--- src/rtl/note_player.sv ---
// Note sequencer: fetches 8-bit note words from an upstream ROM and plays each as a square-wave tone.
// Define NOTE_PLAYER_GAP_EN to silence the last GAP_CYCLES cycles of every note.
module note_player #(
    parameter int unsigned BEAT_CYCLES = 12500000
`ifdef NOTE_PLAYER_GAP_EN
    , parameter int unsigned GAP_CYCLES = 625000
`endif
) (
    input  logic       clk,
    input  logic       rstn,
    input  logic       play,
    input  logic       loop,
    input  logic [7:0] note_data,
    input  logic       music_finish,
    output logic       addr_en,
    output logic       buzzer,
    output logic       busy,
    output logic       done
);

    typedef enum logic [1:0] {S_IDLE, S_FETCH, S_PLAY, S_ADV} state_t;

    localparam logic [23:0] BEAT_LAST = 24'(BEAT_CYCLES - 1);
`ifdef NOTE_PLAYER_GAP_EN
    localparam logic [23:0] GAP_START = 24'(BEAT_CYCLES - GAP_CYCLES);
`endif

    state_t      state_q, state_d;
    logic        fetch_cnt_q, fetch_cnt_d;
    logic [7:0]  note_q, note_d;
    logic [23:0] beat_cnt_q, beat_cnt_d;
    logic [3:0]  beat_idx_q, beat_idx_d;
    logic [16:0] tone_cnt_q, tone_cnt_d;
    logic        buzz_q, buzz_d;
    logic        done_q, done_d;
    logic [16:0] half_period;
    logic        last_cycle;
    logic        in_gap;

    // Half-periods of the C4..C6 major scale at a 50 MHz clock.
    function automatic logic [16:0] half_period_of(input logic [3:0] pitch);
        case (pitch)
            4'd1:    return 17'd95556;
            4'd2:    return 17'd85131;
            4'd3:    return 17'd75843;
            4'd4:    return 17'd71586;
            4'd5:    return 17'd63776;
            4'd6:    return 17'd56818;
            4'd7:    return 17'd50619;
            4'd8:    return 17'd47778;
            4'd9:    return 17'd42566;
            4'd10:   return 17'd37921;
            4'd11:   return 17'd35793;
            4'd12:   return 17'd31888;
            4'd13:   return 17'd28409;
            4'd14:   return 17'd25310;
            4'd15:   return 17'd23889;
            default: return 17'd0;
        endcase
    endfunction

    assign half_period = half_period_of(note_q[7:4]);
    assign last_cycle  = (beat_cnt_q == BEAT_LAST) && (beat_idx_q == note_q[3:0]);

`ifdef NOTE_PLAYER_GAP_EN
    assign in_gap = (beat_idx_q == note_q[3:0]) && (beat_cnt_q >= GAP_START);
`else
    assign in_gap = 1'b0;
`endif

    always_ff @(posedge clk or negedge rstn) begin
        if (!rstn) begin
            state_q     <= S_IDLE;
            fetch_cnt_q <= 1'b0;
            note_q      <= 8'd0;
            beat_cnt_q  <= 24'd0;
            beat_idx_q  <= 4'd0;
            tone_cnt_q  <= 17'd0;
            buzz_q      <= 1'b0;
            done_q      <= 1'b0;
        end else begin
            state_q     <= state_d;
            fetch_cnt_q <= fetch_cnt_d;
            note_q      <= note_d;
            beat_cnt_q  <= beat_cnt_d;
            beat_idx_q  <= beat_idx_d;
            tone_cnt_q  <= tone_cnt_d;
            buzz_q      <= buzz_d;
            done_q      <= done_d;
        end
    end

    always_comb begin
        state_d     = state_q;
        fetch_cnt_d = fetch_cnt_q;
        note_d      = note_q;
        beat_cnt_d  = beat_cnt_q;
        beat_idx_d  = beat_idx_q;
        tone_cnt_d  = tone_cnt_q;
        buzz_d      = buzz_q;
        done_d      = 1'b0;

        // Dropping play wins over everything, including a same-edge end of song.
        if (!play) begin
            state_d     = S_IDLE;
            fetch_cnt_d = 1'b0;
            beat_cnt_d  = 24'd0;
            beat_idx_d  = 4'd0;
            tone_cnt_d  = 17'd0;
            buzz_d      = 1'b0;
        end else begin
            case (state_q)
                S_IDLE: begin
                    state_d     = S_FETCH;
                    fetch_cnt_d = 1'b0;
                end
                S_FETCH: begin
                    if (!fetch_cnt_q) begin
                        fetch_cnt_d = 1'b1;
                    end else begin
                        fetch_cnt_d = 1'b0;
                        note_d      = note_data;
                        beat_cnt_d  = 24'd0;
                        beat_idx_d  = 4'd0;
                        tone_cnt_d  = 17'd0;
                        buzz_d      = 1'b0;
                        state_d     = S_PLAY;
                    end
                end
                S_PLAY: begin
                    if ((note_q[7:4] != 4'd0) && !in_gap) begin
                        if (tone_cnt_q == half_period - 17'd1) begin
                            tone_cnt_d = 17'd0;
                            buzz_d     = ~buzz_q;
                        end else begin
                            tone_cnt_d = tone_cnt_q + 17'd1;
                        end
                    end
                    if (beat_cnt_q == BEAT_LAST) begin
                        beat_cnt_d = 24'd0;
                        beat_idx_d = beat_idx_q + 4'd1;
                    end else begin
                        beat_cnt_d = beat_cnt_q + 24'd1;
                    end
                    if (last_cycle) begin
                        beat_cnt_d = 24'd0;
                        beat_idx_d = 4'd0;
                        tone_cnt_d = 17'd0;
                        buzz_d     = 1'b0;
                        if (music_finish && !loop) begin
                            state_d = S_IDLE;
                            done_d  = 1'b1;
                        end else begin
                            state_d = S_ADV;
                        end
                    end
                end
                S_ADV: begin
                    state_d = S_FETCH;
                end
                default: begin
                    state_d = S_IDLE;
                end
            endcase
        end
    end

    assign addr_en = (state_q == S_ADV);
    assign busy    = (state_q != S_IDLE);
    assign done    = done_q;
    assign buzzer  = buzz_q & ~(in_gap && (state_q == S_PLAY));

endmodule

--- config.mk ---
export PLATFORM = asap7
export DESIGN_NAME = note_player
export DESIGN_NICKNAME = d
export VERILOG_FILES = /design/src/rtl/note_player.sv
export SDC_FILE = /design/constraint.sdc
export NUM_CORES = 1
export LEC_CHECK = 0
export BUFFER_PORTS_ARGS = -buffer_cell BUFx3_ASAP7_75t_R
export CORE_AREA = 1.2 1.2 12.3 12.5
export CORNER = TC
export DETAILED_ROUTE_END_ITERATION = 8
export DIE_AREA = 0 0 13.5 13.7
export GPL_ROUTABILITY_DRIVEN = 1
export PLACE_DENSITY = 0.66
export SKIP_CTS_REPAIR_TIMING = 1
export SYNTH_ARGS = -nofsm -noshare
export SYNTH_HDL_FRONTEND = slang
export SYNTH_SLANG_ARGS = --single-unit
--- constraint.sdc ---
# times in ps, capacitances in fF
create_clock -name clk -period 650 [get_ports clk]
set_input_delay 130 -clock clk [delete_from_list [all_inputs] [get_ports clk]]
set_output_delay 130 -clock clk [all_outputs]
set_load 2 [all_outputs]
# Word-level counts from Yosys, hierarchy flattened
# Memory sizes are Yosys's and may differ from the RTL's.
# Cells that the tools add are included.
dict set report word_totals {
  rom_bits 272
  out_inout_bits 4
  elab_cells 74
  n_memories 1
  reg_bits 58
  in_bits 13
}
dict set report op_classes {
  mux 34
  n_bitwise 1
  n_reduce_logical 13
  eq_ne 13
  addsub 4
}
# memory words width read_ports rd_clocked_by_memory_dff wr line_no
set memory_table {}
lappend memory_table {{(name not given)} 16 17 1 0 0 42} ;# case (pitch)
# cell n
set op_table {}
lappend op_table {{$mux W24} 4}
lappend op_table {{$mux W17} 5}
lappend op_table {{$pmux W24 S2} 1}
lappend op_table {{$pmux W17 S2} 1}
lappend op_table {{$add A24 B1 Y24 const B} 1}
lappend op_table {{$eq A24 B24 Y1 const B} 1}
lappend op_table {{$add A17 B1 Y17 const B} 1}
lappend op_table {{$eq A17 B17 Y1} 1}
lappend op_table {{$sub A17 B1 Y17 const B} 1}
lappend op_table {{$mux W4} 4}
lappend op_table {{$ne A4 B4 Y1 const B} 3}
lappend op_table {{$mux W1} 11}
lappend op_table {{$reduce_and A3 Y1} 3}
lappend op_table {{$mux W2} 4}
lappend op_table {{$pmux W4 S2} 1}
lappend op_table {{$ne A3 B1 Y1 const B} 2}
lappend op_table {{$ne A3 B3 Y1 const B} 2}
lappend op_table {{$pmux W2 S3} 1}
lappend op_table {{$add A4 B1 Y4 const B} 1}
lappend op_table {{$eq A2 B2 Y1 const B} 2}
lappend op_table {{$eq A4 B4 Y1} 1}
lappend op_table {{$pmux W1 S2} 2}
lappend op_table {{$reduce_and A2 Y1} 2}
lappend op_table {{$reduce_and A4 Y1} 1}
lappend op_table {{8 further kinds} 9}

# Depth between registers and ports, before layout
# Gate-level depths: netlist of run 1.
# An unclocked memory read counts as a cell.
dict set report logic_depth {
  word_depth 8
  mapped_depth 11
  mapped_depth_nobuf 8
}

# Worst setup path before layout of run 1
# Ideal clock, no wire load.
dict set report synth_timing {
  kind {input-to-reg}
  from {input play}
  to {register beat_cnt_q[23]}
  n_path_buf 1
  path_stages 8
  slack_ps 243.0
  required_time_ps 631.5
  arrival_time_ps 388.5
  cell_sequence {OA21x2 AO21x2 OR5x1 OR3x1 BUFx6f OR5x1 XNOR2x1 AND2x4}
}
dict set report synth_between {
  elab_chain_cells 2
  elab_cells_between_ends 4
}
# element line_no
set synth_rtl {}
lappend synth_rtl {{from (decl)} 11} ;# input logic play,
lappend synth_rtl {{$ne A3 B1 Y1 (no line) / $ne A3 B3 Y1 (equally long branches)} -}
lappend synth_rtl {{$reduce_and A2 Y1 (no line)} -}
lappend synth_rtl {{to (signal assigned)} 85} ;# beat_cnt_q <= beat_cnt_d;
lappend synth_rtl {{to (decl)} 31} ;# logic [23:0] beat_cnt_q, beat_cnt_d;
# Parallel ways exist; a longest one is shown, timed or not.
# A chain may end at the register's enable or synchronous reset.

# Final worst setup path of run 1
dict set report layout_timing {
  from {register note_q[6]}
  to {register tone_cnt_q[13]}
}
dict set report layout_between {
  elab_chain_cells 8
  elab_cells_between_ends 11
}
# element line_no
set layout_rtl {}
lappend layout_rtl {{from (decl)} 30} ;# logic [7:0] note_q, note_d;
lappend layout_rtl {{from (signal assigned)} 84} ;# note_q <= note_d;
lappend layout_rtl {{$mem_v2 Z16 W17} -}
lappend layout_rtl {{$sub A17 B1 Y17} 132} ;# if (tone_cnt_q == half_period - 17'd1) begin
lappend layout_rtl {{$eq A17 B17 Y1} 132}
lappend layout_rtl {{$mux W17} 132}
lappend layout_rtl {{$mux W17} 131} ;# if ((note_q[7:4] != 4'd0) && !in_gap) begin
lappend layout_rtl {{$mux W17} 145} ;# if (last_cycle) begin
lappend layout_rtl {{$pmux W17 S2} 112} ;# case (state_q)
lappend layout_rtl {{$mux W17} 104} ;# if (!play) begin
lappend layout_rtl {{to (signal assigned)} 87} ;# tone_cnt_q <= tone_cnt_d;
lappend layout_rtl {{to (decl)} 33} ;# logic [16:0] tone_cnt_q, tone_cnt_d;
# Parallel ways exist; a longest one is shown, timed or not. The select of a mux whose other input is x is not followed.

==> metrics.yaml, run 1 <==
status:
  status: "complete, no violations"
sta:
  worst_clock_skew_ps: 3.98
  hold_viol_final: 0
  slew_violations: 0
  fmax_mhz: 1970
  worst_pin_slew_ps: 222
  period_share_pct: 77.9
  rsz0062_at_grt: "false"
  tns_ps: 0
  relSlewSlack_pct: 30.8
  setup_viol_count_final: 0
  min_period_ps: 506
routing:
  m2_length_um: 451
  wirelength_um: 1080
  drc: 0
  dr.pass1.iters: 4
  drtAntennaViolNets: 0
  wl_m3_um: 538
  wl_per_cell_um: 1.89
  routed_via_density: 7.22
  dr_total_vias: 4127
  drtIter0Drc: 89
  dr_wl_m4_um: 74
layout:
  layout_common_cells: "DFFASRHQNx1, TIEHIx1, NAND2x1"
  nNetsFinal: 499
  seqCellArea_um2: 22.0
  drive_gt1_share_pct: 26.5
  multiInputGateArea_um2: 31.8
  antennaDiodeCount: 0
  nFillCells: 645
  area_delta_synth_final_pct: 10.2
critical_path:
  cp_slowest_stage_delay_ps: 116
  r2r.worst_path.cells: 8
  r2r-start: "note_q[6]"
  timing.reg2reg.setup_slack_ps: 144
  crit_slowest_cell: "DFFASRHQNx1"
  cp-end-kind: "register"
  crit_fanout: 17
  crit_arrival_ps: 548
  start_kind: "register"
  critPathRequiredTime_ps: 692
  r2r-end: "tone_cnt_q[13]"
  critical_path.n_buffers_inverters: 1
  cp_top_family: "compound AO/OA/AOI/OAI gates"
  crit_chain: "INVx1, OA211x2, OAI21x1, XNOR2x2, OA211x2, AND5x1, OAI21x1, AND3x1"
  crit_type: "register to register"
clock_tree:
  insertion_delay_ps: 61
  clock-sinks: 58
  clk_path_buf_depth: 2
  cts_tree: "done"
  cts-root-buf: "BUFx4"
  h-tree-depth: 3
  cts_buffers: 9
  clk_pin_slew_ps: 20
logic_synthesis:
  synth_seq_cells: 58
  syn_inst: 428
  ys_seq_area_share_pct: 38.2
  syn_area_um2: 57.5
  yosysWarningCount: 1
  ys_types: 35
  postSynthAreaPerCell_um2: 0.134
grt:
  overflow: 0
  grt_max_degree: 59
  grt_pass1_wl_um: 1760
  grt_pass1_vias: 3633
  grtUsageTotal_pct: 7.09
power_and_ir_drop:
  ir_drop_v: 0.00174
  power_mw: 0.376
  p_per_area_nw_per_um2: 5930
  leakagePower_nw: 44.5
placement:
  gp_congestion: 0.597
  place_hpwl_um: 761
  io_buffers: 16
floorplan:
  initial_core_util_pct: 47.2
  ios: 17
  rows: 41
  fp.dieArea_um2: 185
  die_height_um: 13.7
  core_um2: 122
  die_x_um: 13.5
job:
  timing.max_cap.violations: 0
worst_hold_path:
  min_path_cells: 2
  hp-start: "beat_cnt_q[4]"
  hold_end: "beat_cnt_q[4]"
  hold_class: "register to register"
worst max-delay path by stage:
stage / from / slack [ps] / endpoint / depth (start not counted)
after global routing: note_q[6] / 126 / tone_cnt_q[13] / 8
after detailed placement: note_q[6] / 148 / tone_cnt_q[10] / 8
after global placement: note_q[6] / 158 / tone_cnt_q[13] / 8
after CTS: note_q[6] / 148 / tone_cnt_q[10] / 8
final: note_q[6] / 144 / tone_cnt_q[13] / 8
after floorplan: play / 243 / beat_cnt_q[23] / 8
Yosys cell counts, drive strengths merged:
cell type	n	area share (%)
OR4	14	2.5
XNOR2	17	4.8
OA21	20	3.5
NAND2	48	7.3
OR5	3	0.61
NOR2	11	1.7
TIEHI	1	0.076
OR2	13	2.0
AND5	3	0.61
OAI22	1	0.25
AOI21	4	0.81
AO22	3	0.68
XOR2	7	2.0
NOR3	3	0.84
DFFASRHQN	58	38
OAI21	16	3.2
AO221	5	1.3
INV	29	2.3
OA33	1	0.25
AND4	13	2.3
OA211	18	3.7
OR3	28	4.3
AO32	3	0.61
AO21	20	3.1
BUF	30	4.1
AND2	15	2.4
AND3	44	6.7
sequential cells by signal, indices dropped and copies added, names as in the netlist:
| signal | cells |
|---|---|
| beat_cnt_q | 24 |
| buzz_q | 1 |
| tone_cnt_q | 17 |
| beat_idx_q | 4 |
| fetch_cnt_q | 1 |
| note_q | 8 |
| done | 1 |
| state_q | 2 |
where the power goes:
group / internal, mW / leakage [nW] / switching, mW / total [mW]
registers: 0.0827 / 8.66 / 0.0267 / 0.109
logic: 0.0980 / 33.8 / 0.0875 / 0.186
clock network: 0.0428 / 2.00 / 0.0381 / 0.0809
final cells by class:
type,instances,share of cell area [%]
Clock buffer,14,2.44
Inverter,29,2.09
Timing Repair Buffer,20,2.76
Tie cell,58,4.00
Sequential cell,58,34.7
Clock inverter,1,0.138
Multi-Input combinational cell,310,50.1
Tap cell,82,3.77
per-stage QoR:
step	util (%)	hold slack (ps)	setup WS (ps)	area, µm²	cells
after global routing	52.0	72.1	126	63.4	572
after detailed placement	50.7	70.2	148	61.8	557
final	52.0	70.3	144	63.4	572
after floorplan	-	67.9	243	60.0	485
after CTS	52.0	70.2	148	63.4	572
after global placement	50.7	70.1	158	61.8	557
logic make-up after synthesis:
family / Yosys count / synth area share (%)
AO/OA/AOI/OAI: 91 / 17.4
AND/OR/NAND/NOR: 195 / 31.2
flip-flops: 58 / 38.2
buffers and inverters: 59 / 6.44
XOR/XNOR: 24 / 6.72
other: 1 / 0.0760
worst reg2reg max path: cells and delay by family (launching register included):
kind / cells / stage delay, ps
AO/OA/AOI/OAI: 4 / 180
flip-flops: 1 / 116
buffers and inverters: 1 / 80
AND/OR/NAND/NOR: 2 / 77
XOR/XNOR: 1 / 36
metal layers:
| metal | up-vias | global-route usage [%] | part of all wire [%] |
|---|---|---|---|
| M5 | 0 | 1.40 | 1.5 |
| M7 | - | 0 | 0 |
| M2 | 2327 | 18.2 | 42 |
| M4 | 20 | 1.62 | 6.9 |
| M3 | 218 | 13.5 | 50 |
| M6 | 0 | 0 | 0 |
| M1 | 1562 | - | - |
No activity file was read; power rests on OpenSTA's default activity.
==> run 2: changes to the inputs <==
clock period = 515 ps   (was 650 ps; I/O delays follow)
==> metrics.yaml, run 2 (synthesized netlist as in run 1, its figures left out) <==
status:
  status: "complete, no violations"
placement:
  post-place-cells: 560  # +0.54%
  io_buffers: 16  # unchanged
  place_hpwl_um: 749  # -1.5%
  post-place-ws_ps: 29.1  # -119 ps
  postPlaceCellArea_um2: 62.1  # +0.52%
  gp_congestion: 0.552  # -7.5%
critical_path:
  crit_fanout: 17  # unchanged
  r2r-start: "note_q[6]"
  crit_slowest_cell: "DFFASRHQNx1"
  r2r.worst_path.cells: 8  # unchanged
  timing.reg2reg.setup_slack_ps: 24  # -119 ps
  start_kind: "register"
  cp-end-kind: "register"
  crit_type: "register to register"
  crit_arrival_ps: 533  # -15 ps
  cp_slowest_stage_delay_ps: 105  # -11 ps
  r2r-end: "tone_cnt_q[12]"
  crit_chain: "INVx1, OA211x2, OAI21x1, XNOR2x2, OA211x2, AND5x1, OAI21x1, AND3x1"
  critPathRequiredTime_ps: 557  # -134 ps
grt:
  grt_pass1_wl_um: 1790  # +1.5%
  grt_max_degree: 59  # unchanged
  grt_pass1_vias: 3733  # +2.8%
  overflow: 0  # unchanged
  grtUsageTotal_pct: 7.21  # +0.13 points
sta:
  worst_clock_skew_ps: 4.43  # +0.441 ps
  setup_viol_count_final: 0  # unchanged
  slew_violations: 0  # unchanged
  period_share_pct: 95.3  # +17 points
  rsz0062_at_grt: "false"
  fmax_mhz: 2040  # +3.2%
  min_period_ps: 491  # -15.7 ps
  tns_ps: 0  # unchanged
  hold_viol_final: 0  # unchanged
  relSlewSlack_pct: 41.2  # +10 points
  setup_ws_ps: 24.2  # -119 ps
  whs_ps: 60.5  # -9.79 ps
  worst_pin_slew_ps: 188  # -33.5 ps
layout:
  top_regs: "beat_cnt_q: 24 flops, tone_cnt_q: 17 flops, note_q: 8 flops"
  layout_common_cells: "DFFASRHQNx1, TIEHIx1, NAND2x1"
  antennaDiodeCount: 0  # unchanged
  nFillCells: 640  # -0.78%
  nNetsFinal: 502  # +0.60%
  final_core_utilization_pct: 52.4  # +0.36 points
  top_register: "beat_cnt_q"
  area_delta_synth_final_pct: 11.0
  largest_register_ffs: 24  # unchanged
  drive_gt1_share_pct: 27.0  # +0.45 points
  final_cells: 575  # +0.52%
  stdcell_area_um2: 63.8  # +0.69%
floorplan:
  core_um2: 122  # unchanged
  initial_core_util_pct: 47.2  # unchanged
  fp.dieArea_um2: 185  # unchanged
  ios: 17  # unchanged
  die_x_um: 13.5  # unchanged
  die_height_um: 13.7  # unchanged
  rows: 41  # unchanged
clock_tree:
  cts_buffers: 9  # unchanged
  insertion_delay_ps: 62  # about the same
  clk_pin_slew_ps: 21  # about the same
  clock-sinks: 58  # unchanged
  h-tree-depth: 3  # unchanged
  cts_tree: "done"
  clk_path_buf_depth: 2  # unchanged
  cts-root-buf: "BUFx4"
routing:
  wl_per_cell_um: 1.88  # -0.34%
  drtAntennaViolNets: 0  # unchanged
  dr_wl_m4_um: 90  # +22%
  wl_m3_um: 533  # -0.93%
  dr.pass1.iters: 4  # unchanged
  wirelength_um: 1080  # +0.19%
  routed_via_density: 7.27  # +0.83%
  drtIter0Drc: 161  # +81%
  drc: 0  # unchanged
  m2_length_um: 444  # -1.6%
  dr_total_vias: 4183  # +1.4%
power_and_ir_drop:
  p_per_area_nw_per_um2: 7600  # +28%
  leakagePower_nw: 45.1  # +1.5%
  power_mw: 0.485  # +29%
  ir_drop_v: 0.00303  # +74%
worst_hold_path:
  min_path_cells: 2  # unchanged
  hold_class: "input pin to register"
  hold_end: "done"
  hp-start: "play"
job:
  timing.max_cap.violations: 0  # unchanged
==> run 2: cell types whose count changed in the layout (fill, tap and decap cells not counted), sizes merged <==
cell and change:
BUF +1, INV +2
==> run 2: final cells by class <==
cell class / count / area [µm²] / area share, %
Multi-Input combinational cell: 310 / 31.8 / 49.8
Clock inverter: 3 / 0.248 / 0.388
Sequential cell: 58 / 22.0 / 34.4
Clock buffer: 12 / 1.50 / 2.35
Inverter: 29 / 1.33 / 2.08
Tie cell: 58 / 2.54 / 3.97
Timing Repair Buffer: 23 / 2.07 / 3.24
Tap cell: 82 / 2.39 / 3.75
==> run 2: how the worst max path moves through the flow <==
stage	startpoint	to	slack (ps)	cells past startpoint
after floorplan	state_q[1]	beat_cnt_q[23]	123	9
after global placement	note_q[6]	tone_cnt_q[12]	37	8
after detailed placement	note_q[6]	tone_cnt_q[8]	29	8
after CTS	note_q[6]	tone_cnt_q[10]	25	8
after global routing	note_q[6]	tone_cnt_q[12]	8	8
final	note_q[6]	tone_cnt_q[12]	24	8
==> run 2: power breakdown <==
| group | switching, mW | leakage (nW) | internal, mW |
|---|---|---|---|
| Clock | 0.0518 | 2.21 | 0.0565 |
| Sequential | 0.0283 | 8.66 | 0.104 |
| Combinational | 0.118 | 34.3 | 0.127 |
==> run 2: worst max-delay path, delay by kind of cell (launching register included) <==
kind	cells	cell delay [ps]
compound gates	4	179
xor+xnor	1	35
buf+inv	1	72
flops	1	105
simple gates	2	76
==> run 2: per-layer routing <==
| layer | global-route usage [%] | share of wire [%] | vias up |
|---|---|---|---|
| M1 | - | - | 1568 |
| M2 | 18.4 | 41 | 2358 |
| M3 | 13.5 | 49 | 242 |
| M4 | 1.96 | 8.3 | 15 |
| M5 | 1.57 | 1.2 | 0 |
| M6 | 0 | 0 | 0 |
| M7 | 0 | 0 | - |
==> run 3: changes to the inputs <==
ABC_AREA = 1   (was unset)
CORE_AREA = 1.2 1.2 13.4 13.6   (was 1.2 1.2 12.3 12.5)
CTS_CLUSTER_DIAMETER = 30   (was unset)
DIE_AREA = 0 0 14.6 14.8   (was 0 0 13.5 13.7)
PLACE_DENSITY = 0.65   (was 0.66)
==> metrics.yaml, run 3 <==
sta:
  tns_ps: 0  # unchanged
  period_share_pct: 90.9  # -4.4 points
  relSlewSlack_pct: 38.6  # -2.6 points
  worst_clock_skew_ps: 4.32  # -0.110 ps
  min_period_ps: 468  # -22.6 ps
  setup_ws_ps: 46.8  # +22.6 ps
  slew_violations: 0  # unchanged
  hold_viol_final: 0  # unchanged
  fmax_mhz: 2140  # +4.8%
  rsz0062_at_grt: "false"
  setup_viol_count_final: 0  # unchanged
  worst_pin_slew_ps: 197  # +8.43 ps
logic_synthesis:
  yosysTopAreaCellShare_pct: 31.7  # -6.6 points
  yosysMostFrequentCell: "INVx1"
  postSynthAreaPerCell_um2: 0.130  # -3.2%
  synth_flop_cell: "DFFASRHQNx1"
  syn_area_um2: 69.4  # +21%
  synth_seq_cells: 58  # unchanged
  ys_types: 35  # unchanged
  synthTopCellsByCount: "INVx1, NAND2x1, NOR2x1"
  yosysWarningCount: 1  # unchanged
  async_flop_share_pct: 100  # unchanged
  syn_inst: 534  # +25%
  synth_area_leaders: "DFFASRHQNx1, NAND2x1, NOR2x1"
  synth_top_area_cell: "DFFASRHQNx1"
  ys_seq_area_share_pct: 31.7  # -6.6 points
layout:
  top_register: "beat_cnt_q"
  layout_common_cells: "INVx1, NAND2x1, NOR2x1"
  final_common_cell: "INVx1"
  area_delta_synth_final_pct: 9.05
  nFillCells: 780  # +22%
  top_regs: "beat_cnt_q: 24 flops, tone_cnt_q: 17 flops, note_q: 8 flops"
  drive_gt1_share_pct: 19.3  # -7.7 points
  antennaDiodeCount: 0  # unchanged
  largest_register_ffs: 24  # unchanged
  nNetsFinal: 620  # +24%
routing:
  routed.top_layer: "M5"
  drtIter0Drc: 118  # -27%
  dr_wl_m4_um: 88  # -2.2%
  routed_via_density: 6.53  # -10%
  wl_per_cell_um: 1.76  # -6.7%
  dr_total_vias: 4581  # +9.5%
  drc: 0  # unchanged
  wl_m3_um: 604  # +13%
  m2_length_um: 522  # +18%
  wirelength_um: 1230  # +14%
  drtAntennaViolNets: 0  # unchanged
  dr.pass1.iters: 4  # unchanged
placement:
  gp_congestion: 0.544  # -1.4%
  place_hpwl_um: 952  # +27%
  io_buffers: 16  # unchanged
  post-place-ws_ps: 47.9  # +18.7 ps
critical_path:
  crit_type: "register to register"
  cp-endpoint: "tone_cnt_q[3]"
  critPathRequiredTime_ps: 559  # about the same
  cp-end-kind: "register"
  r2r.worst_path.cells: 12  # +4
  crit_arrival_ps: 512  # -21 ps
  cp-startpoint: "note_q[7]"
  crit_fanout: 11  # -6
  r2r-start: "note_q[7]"
  start_kind: "register"
  r2r-end: "tone_cnt_q[3]"
  timing.reg2reg.setup_slack_ps: 47  # +23 ps
clock_tree:
  cts_tree: "done"
  clk_pin_slew_ps: 22  # about the same
  clk_path_buf_depth: 2  # unchanged
  insertion_delay_ps: 63  # +2 ps
  cts_buffers: 9  # unchanged
  clock-sinks: 58  # unchanged
  h-tree-depth: 3  # unchanged
  cts-root-buf: "BUFx4"
status:
  status: "complete, no violations"
worst_hold_path:
  min_path_cells: 2  # unchanged
  hold_class: "input pin to register"
floorplan:
  initial_core_util_pct: 47.0  # -0.12 points
  die_x_um: 14.6  # +8.1%
  rows: 45  # +9.8%
  die_height_um: 14.8  # +8.0%
  core_um2: 148  # +21%
  fp.dieArea_um2: 216  # +17%
  ios: 17  # unchanged
power_and_ir_drop:
  leakagePower_nw: 50.5  # +12%
  ir_drop_v: 0.00235  # -22%
  p_per_area_nw_per_um2: 9640  # +27%
grt:
  grt_pass1_vias: 4249  # +14%
  grtUsageTotal_pct: 7.44  # +0.23 points
  grt_max_degree: 59  # unchanged
  grt_pass1_wl_um: 2050  # +15%
  overflow: 0  # unchanged
job:
  timing.max_cap.violations: 0  # unchanged
[run 3: cell types whose count changed after synthesis, moves of 17 or more]
cell	change
OAI21x1	+20
NAND3x1	+17
INVx1	+48
NAND2x1	+22
XOR2x2	+17
AND3x1	-20
OR3x1	-21
AOI21x1	+27
NOR2x1	+56
[run 3: worst max-delay path, cell delays in order, from the launching register on]
cell         delay (ps)
DFFASRHQNx1          99
BUFx3                49
AND2x2               28
NAND2x1              17
AND3x1               30
NOR2x1               13
NAND2x1              22
NOR2x1               15
NAND2x1              15
NOR3x1               17
AOI21x1              46
NOR2x2               71
NOR2x1               22
[run 3: cell type report]
| class | instances | area [µm²] | area share [%] |
|---|---|---|---|
| inverters | 83 | 3.89 | 5.14 |
| flip-flops and latches | 58 | 22.0 | 29.0 |
| clock inverters | 4 | 0.379 | 0.501 |
| clock buffers | 12 | 1.50 | 1.98 |
| tie cells | 58 | 2.54 | 3.35 |
| multi-input cells | 376 | 41.0 | 54.1 |
| well taps | 90 | 2.62 | 3.47 |
| repair buffers | 21 | 1.84 | 2.43 |
[run 3: stage by stage]
stage | hold WS, ps | util (%) | std cells | area [µm²] | total power, mW
after floorplan | 62.5 | - | 591 | 71.9 | 0.611
after global placement | 66.5 | 50.0 | 686 | 73.8 | 0.618
after detailed placement | 65.7 | 50.0 | 686 | 73.8 | 0.620
after CTS | 55.3 | 51.3 | 702 | 75.7 | 0.734
after global routing | 52.5 | 51.3 | 702 | 75.7 | 0.761
final | 58.1 | 51.3 | 702 | 75.7 | 0.730
[run 3: cell families (layout without fill, tap and decap cells)]
kind of cell | Yosys count | count (layout) | synth area share [%]
other | 1 | 58 | 0.0630
flip-flops | 58 | 58 | 31.7
buffers and inverters | 99 | 120 | 9.28
XOR/XNOR | 28 | 28 | 6.47
AND/OR/NAND/NOR | 240 | 240 | 35.3
AO/OA/AOI/OAI | 108 | 108 | 17.2
[run 3: how the worst min path moves through the flow]
stage                               from              to  slack (ps)
after global placement    beat_cnt_q[12]  beat_cnt_q[12]          66
final                       note_data[2]       note_q[2]          58
after detailed placement  beat_cnt_q[12]  beat_cnt_q[12]          66
after CTS                   note_data[3]       note_q[3]          55
after floorplan           beat_cnt_q[12]  beat_cnt_q[12]          62
after global routing        note_data[2]       note_q[2]          53
[run 3: per-layer routing]
metal / vias up / track usage (%)
M2: 2569 / 18.0
M6: 0 / 0
M3: 198 / 14.5
M4: 20 / 1.87
M7: - / 0
M5: 0 / 1.85
M1: 1794 / -
[run 3: power breakdown]
| group | internal [mW] | total [mW] | switching [mW] |
|---|---|---|---|
| registers | 0.112 | 0.132 | 0.0201 |
| clock network | 0.0581 | 0.113 | 0.0550 |
| logic | 0.175 | 0.486 | 0.310 |
| total | 0.345 | 0.730 | 0.385 |
